$ cat config.mk
export PLATFORM = asap7
export DESIGN_NAME = fifo_unloader
export DESIGN_NICKNAME = d
export VERILOG_FILES = /design/src/rtl/fifo_unloader.sv
export SDC_FILE = /design/constraint.sdc
export NUM_CORES = 1
export LEC_CHECK = 0
export ABC_CLOCK_PERIOD_IN_PS = 450
export BUFFER_PORTS_ARGS = -buffer_cell BUFx2_ASAP7_75t_R
export CAP_MARGIN = 20
export CORE_ASPECT_RATIO = 1.25
export CORE_MARGIN = 2.5
export CORE_UTILIZATION = 59
export CORNER = WC
export DETAILED_ROUTE_END_ITERATION = 6
export GPL_TIMING_DRIVEN = 0
export PLACE_DENSITY = 0.85
export SYNTH_ARGS = -nofsm -noshare
export SYNTH_HDL_FRONTEND = slang
export SYNTH_SLANG_ARGS = --single-unit
$ cat constraint.sdc
# times in ps, capacitances in fF
create_clock -name ti_clk -period 450 [get_ports ti_clk]
set_clock_uncertainty 5 [all_clocks]
set_input_delay 22.5 -clock ti_clk [delete_from_list [all_inputs] [get_ports ti_clk]]
set_output_delay 22.5 -clock ti_clk [all_outputs]
set_load 2 [all_outputs]
$ cat src/rtl/fifo_unloader.sv
// fifo_unloader
// Pulls alternating header/data words out of a standard (non-FWFT) FIFO,
// decodes the channel index carried by each header and rebuilds a complete
// NUM_CH x 16-bit frame. The frame is presented on a parallel bank that only
// changes on commit, with a one-cycle frame_valid strobe and sticky
// framing-error flags.
//
// Optional feature: define FIFO_UNLOADER_STATS_EN to build a 16-bit
// completed-frame counter on frame_cnt. Without it, frame_cnt is tied to 0.
//
// Ports
//   ti_clk       in   sole clock, rising edge
//   rst_n        in   asynchronous active-low reset
//   fifo_dout    in   FIFO read data, valid the cycle after fifo_rd_en
//   fifo_empty   in   FIFO empty flag
//   fifo_rd_en   out  FIFO read strobe (combinational)
//   hold         in   consumer backpressure, suppresses reads
//   err_clr      in   synchronous clear of hdr_err / seq_err
//   ch_data      out  frame bank, channel i at [16*i+15:16*i]
//   frame_valid  out  one-cycle pulse when ch_data updates
//   hdr_err      out  sticky, malformed header seen
//   seq_err      out  sticky, out-of-order channel seen
//   frame_cnt    out  completed-frame count (stats build only)
module fifo_unloader #(
  parameter int NUM_CH   = 8,
  parameter int TRAIL_CH = 8
) (
  input  logic                  ti_clk,
  input  logic                  rst_n,
  input  logic [15:0]           fifo_dout,
  input  logic                  fifo_empty,
  output logic                  fifo_rd_en,
  input  logic                  hold,
  input  logic                  err_clr,
  output logic [16*NUM_CH-1:0]  ch_data,
  output logic                  frame_valid,
  output logic                  hdr_err,
  output logic                  seq_err,
  output logic [15:0]           frame_cnt
);

  // Header channel field is 4 bits wide; constants are sized to match it.
  localparam logic [3:0] TRAIL_IDX = 4'(TRAIL_CH);
  localparam logic [3:0] LAST_IDX  = 4'(NUM_CH - 1);
  localparam logic [4:0] NUM_CH_W  = 5'(NUM_CH);

  typedef enum logic {EXP_HDR = 1'b0, EXP_DAT = 1'b1} state_t;

  state_t               state_q, state_d;
  logic                 word_vld_q, word_vld_d;
  logic [3:0]           exp_ch_q, exp_ch_d;
  logic [3:0]           cur_ch_q, cur_ch_d;
  logic [15:0]          shadow_q [NUM_CH];
  logic [15:0]          shadow_d [NUM_CH];
  logic [16*NUM_CH-1:0] ch_data_q, ch_data_d;
  logic                 frame_valid_q, frame_valid_d;
  logic                 hdr_err_q, hdr_err_d;
  logic                 seq_err_q, seq_err_d;

  logic [3:0]           hdr_ch;
  logic                 hdr_ok;
  logic                 cur_is_data;

  // Reads are gated by rst_n so nothing is pulled from the FIFO during reset.
  assign fifo_rd_en = rst_n & ~fifo_empty & ~hold;

  assign hdr_ch      = fifo_dout[3:0];
  assign hdr_ok      = (fifo_dout[15:4] == 12'h000) && (hdr_ch <= TRAIL_IDX);
  assign cur_is_data = ({1'b0, cur_ch_q} < NUM_CH_W);

  // ---------------------------------------------------------------- state reg
  always_ff @(posedge ti_clk or negedge rst_n) begin
    if (!rst_n) begin
      state_q <= EXP_HDR;
    end else begin
      state_q <= state_d;
    end
  end

  // --------------------------------------------------------------- next state
  // A malformed header keeps us in EXP_HDR so the next word is retried as a
  // header; any word taken in EXP_DAT is data, whatever its contents.
  always_comb begin
    state_d = state_q;
    if (word_vld_q) begin
      case (state_q)
        EXP_HDR: if (hdr_ok) state_d = EXP_DAT;
        EXP_DAT: state_d = EXP_HDR;
        default: state_d = EXP_HDR;
      endcase
    end
  end

  // ------------------------------------------------------ outputs / datapath
  always_comb begin
    word_vld_d    = fifo_rd_en;
    exp_ch_d      = exp_ch_q;
    cur_ch_d      = cur_ch_q;
    ch_data_d     = ch_data_q;
    frame_valid_d = 1'b0;
    // A fresh error on the same edge as err_clr overrides the clear below.
    hdr_err_d     = hdr_err_q & ~err_clr;
    seq_err_d     = seq_err_q & ~err_clr;
    for (int i = 0; i < NUM_CH; i++) begin
      shadow_d[i] = shadow_q[i];
    end

    if (word_vld_q) begin
      if (state_q == EXP_HDR) begin
        if (!hdr_ok) begin
          hdr_err_d = 1'b1;
        end else begin
          cur_ch_d = hdr_ch;
          if ((hdr_ch != exp_ch_q) && (hdr_ch != TRAIL_IDX)) begin
            seq_err_d = 1'b1;
          end
        end
      end else if (cur_is_data) begin
        for (int i = 0; i < NUM_CH; i++) begin
          if (cur_ch_q == 4'(i)) shadow_d[i] = fifo_dout;
        end
        exp_ch_d = cur_ch_q + 4'd1;
        // Last channel commits the whole shadow, including the word arriving
        // on this edge, so the bank never shows a half-updated frame.
        if (cur_ch_q == LAST_IDX) begin
          for (int i = 0; i < NUM_CH; i++) begin
            ch_data_d[16*i +: 16] = shadow_d[i];
          end
          frame_valid_d = 1'b1;
          exp_ch_d      = 4'd0;
        end
      end else begin
        // Trailer (or any non-data channel that passed the header check):
        // payload dropped, next frame expected from channel 0.
        exp_ch_d = 4'd0;
      end
    end
  end

  always_ff @(posedge ti_clk or negedge rst_n) begin
    if (!rst_n) begin
      word_vld_q    <= 1'b0;
      exp_ch_q      <= 4'd0;
      cur_ch_q      <= 4'd0;
      ch_data_q     <= '0;
      frame_valid_q <= 1'b0;
      hdr_err_q     <= 1'b0;
      seq_err_q     <= 1'b0;
      for (int i = 0; i < NUM_CH; i++) begin
        shadow_q[i] <= 16'h0000;
      end
    end else begin
      word_vld_q    <= word_vld_d;
      exp_ch_q      <= exp_ch_d;
      cur_ch_q      <= cur_ch_d;
      ch_data_q     <= ch_data_d;
      frame_valid_q <= frame_valid_d;
      hdr_err_q     <= hdr_err_d;
      seq_err_q     <= seq_err_d;
      for (int i = 0; i < NUM_CH; i++) begin
        shadow_q[i] <= shadow_d[i];
      end
    end
  end

  assign ch_data     = ch_data_q;
  assign frame_valid = frame_valid_q;
  assign hdr_err     = hdr_err_q;
  assign seq_err     = seq_err_q;

  // ------------------------------------------------------------ frame counter
`ifdef FIFO_UNLOADER_STATS_EN
  logic [15:0] frame_cnt_q, frame_cnt_d;

  // Counts on the same edge the bank commits; wraps naturally at 16 bits.
  always_comb begin
    frame_cnt_d = frame_cnt_q;
    if (frame_valid_d) frame_cnt_d = frame_cnt_q + 16'd1;
  end

  always_ff @(posedge ti_clk or negedge rst_n) begin
    if (!rst_n) begin
      frame_cnt_q <= 16'h0000;
    end else begin
      frame_cnt_q <= frame_cnt_d;
    end
  end

  assign frame_cnt = frame_cnt_q;
`else
  assign frame_cnt = 16'h0000;
`endif

endmodule

==> summary.md <==
| Metric | Value |
|---|---|
| Routability Congestion | around 0.60 |
| Die W | just over 20 µm |
| Slew @ Worst Pin | 167 ps |
| Main synth FF type | DFFASRHQNx1 |
| Syn-to-layout area delta | 23.0% |
| Max Cap Violations | 0 |
| Layout net count | approximately 1700 |
| Crit Path Category | reg2reg |
| Synth top area share | 0.543 |
| Min-Delay Path Class | in2async |
| Filler cell count in the final layout | 1365 |
| Worst-path clk slew | about 25 ps |
| ANT cells | 0 |
| Die H | roughly 24 µm |
| Unrepaired setup endpoints after global routing | yes |
| DRT antenna net count | 0 |
| #FFs+latches synth | ~250 |
| Initial DRC Count | 520 |
| CTS max path bufs | 3 |
| Drt pass-1 iters | 4 |
| Maximum clock rate | roughly 2200 MHz |
| Mapped Area | 176 µm² |
| Place WS | -28.1 ps |
| Ys Warns | 1 |
| Status | completed |
| Slew Limit Fails | 0 |
| Layout cell share with drive strength beyond 1 | 0.336 |
| Worst setup SP type | register |
| Via count | 13300 |
| Worst slew margin | 0.479 |
| Vias in the first global route | around 12000 |
| # setup viols final | 0 |
| Max incr delay on CP | 100 ps |
| Reg area | approximately 96 µm² |
| CTS H-Tree Depth | 1 |
| I/O pin count | 169 |
| Crit path max fanout | 10 |
| # DRC | 0 |
| Pleak | approximately 2.6 µW |
| Fin crit share | 0.989 |
| Crit path buf inv count | 4 |
| Post-synth ARST share | 1.00 |
| Endpoints failing hold | 0 |
| Fin crit period | approximately 450 ps |
| Largest area contributor in the netlist | DFFASRHQNx1 |
| CTS sink cnt | 252 |
| Root Driver | BUFx4 |
| CTS tree | done |
| Detailed Place HPWL | ~3200 µm |
| Pwr/cell area | 3580 nW/µm² |
| Final WS setup | just under 5 ps |
| Critical path's top delay family | buffers and inverters |
| Vias per cell | 7.26 |
| Worst-path cell chain | BUFx6f, OR3x1, OR3x1, BUFx6f, BUFx2, BUFx2, AOI21x1 |
| Required @ worst endpoint | around 560 ps |
| Total CTS buffers | 28 |
| CP Data Arrival Time | approximately 550 ps |
| Peak supply drop | 2.28 mV |
| Largest net degree at the start of global routing | 74 |
| Sequential fraction of the synthesis area | 0.543 |
| Post-Syn Instances | between 1000 and 1500 |
| First-pass GRT wire length | roughly 6700 µm |
| Synthesized area per cell | ~0.15 µm² |
| Total gr overflow | 0 |
| Setup_tns | 0 ps |
| Insertion delay to the later sink of the worst-skew pair | 149 ps |
| Core box area | between 200 and 300 µm² |
| WL per Instance | approximately 2.5 µm |
| Post-Route WL | ~4500 µm |
| Die ar. | around 500 µm² |
| Multi-input gate area | about 64 µm² |
| Total track usage | 0.106 |
| Synth cell types | 34 |
| Top cells by area, synth | DFFASRHQNx1 (54%), AOI21x1 (7.4%), OA211x2 (5.3%), INVx1 (3.9%), BUFx2 (3.7%) |
| Port bufs | roughly 150 |
| CP Capture Type | register |
| CP max stage cell | DFFASRHQNx1 |
| Initial Utilization | 0.605 |
| Row count | 70 |
[metrics by stage]
step | util | cells | hold WS [ps] | cell area, µm² | power (µW)
6_report | 0.745 | 1826 | 11.1 | 217 | 776
5_1_grt | 0.745 | 1826 | 5.35 | 217 | 795
4_1_cts | 0.743 | 1822 | 13.5 | 216 | 771
3_5_place_dp | 0.702 | 1710 | 37.2 | 204 | 396
3_3_place_gp | 0.697 | 1707 | 36.8 | 203 | 395
2_1_floorplan | - | 1416 | -10.7 | 188 | 373
[cell type report]
class	count	share of cell area
sequential	252	0.441
multi-input combinational	615	0.294
timing repair buffer	226	0.0828
tie	268	0.0541
buffer	121	0.0466
inverter	160	0.0327
clock buffer	43	0.0295
tap	140	0.0188
clock inverter	1	0.000337
[layout by cell type (no fill, tap or decap), types with 30 or more instances in the layout]
cell	n
AND4x1	37
AO21x1	73
AOI21x1	111
BUFx2	310
BUFx3	30
BUFx8	34
DFFASRHQNx1	252
INVx1	158
NAND2x1	68
NOR2x1	64
OA211x2	80
OA21x2	54
OR4x1	38
TIEHIx1	252
[final timing paths]
kind                                    startpoint                         to  slack (ps)  depth (start not counted)
setup / recovery           cur_ch_q[0]$_DFFE_PN0P_     ch_data[3]$_DFFE_PN0P_           5                          7
hold / removal                               rst_n  shadow_q[108]$_DFFE_PN0P_          11                          7
setup reg to reg           cur_ch_q[0]$_DFFE_PN0P_     ch_data[3]$_DFFE_PN0P_           5                          7
hold reg to reg            ch_data[42]$_DFFE_PN0P_    ch_data[42]$_DFFE_PN0P_          78                          1
max in group asynchronous                    rst_n    ch_data[54]$_DFFE_PN0P_         278                          9
min in group ti_clk                  fifo_dout[15]   shadow_q[31]$_DFFE_PN0P_          21                          5
[synth_stat cells, types with 2 or more instances]
library cell and number:
NOR2x1 66, OA211x2 80, AO32x1 2, AO21x2 9
OA21x2 54, BUFx2 89, OR5x1 19, INVx1 158
AND4x1 38, NAND2x1 68, XOR2x2 3, BUFx6f 5
OAI21x1 7, BUFx12f 2, AOI21x1 111, OR3x1 21
DFFASRHQNx1 252, AND2x2 9, OR4x1 38, OR2x2 2
AO21x1 73, AND2x4 9, BUFx3 24
[worst min-delay path, cell delays in order]
cell and delay (ps):
BUFx2 19, BUFx2 23, BUFx2 23, BUFx2 23, BUFx2 23, BUFx8 31, BUFx24 38
[timing repair]
item / 4_1_cts / 5_1_grt
pin swaps: 1 / 2
setup buffers: 7 / 3
endpoints found under the setup margin: 58 / 59
hold buffers: 61 / 0
gates cloned: 0 / 1
hold endpoints to repair: 338 / 0
[kinds of logic (layout without fill, tap and decap cells)]
family	after synthesis	after routing	synth area share
AO/OA/AOI/OAI	336	336	0.205
XOR/XNOR	4	4	0.00364
buffers and inverters	281	551	0.0966
flip-flops	252	252	0.543
other	2	268	0.000497
AND/OR/NAND/NOR	275	275	0.151
[metal layers]
layer,vias up,track usage,wire length [µm]
M6,0,0,0
M7,-,0,0
M2,7198,0.223,1270
M4,160,0.0443,791
M5,0,0.0178,132
M1,4612,-,-
M3,1291,0.230,2330
[sequential cells by signal, summed over array words and instances, names as in the netlist]
signal       flops
ch_data        128
hdr_err          1
state_q          1
exp_ch_q         3
frame_valid      1
cur_ch_q         4
word_vld_q       1
shadow_q       112
seq_err          1
[power breakdown]
part	leakage, µW	internal, µW	switching [µW]
clock network	0.117	207	172
logic	1.93	15.7	41.3
registers	0.560	337	0.753
total	2.61	559	214
Note: power is estimated with default switching activity, not from simulation.
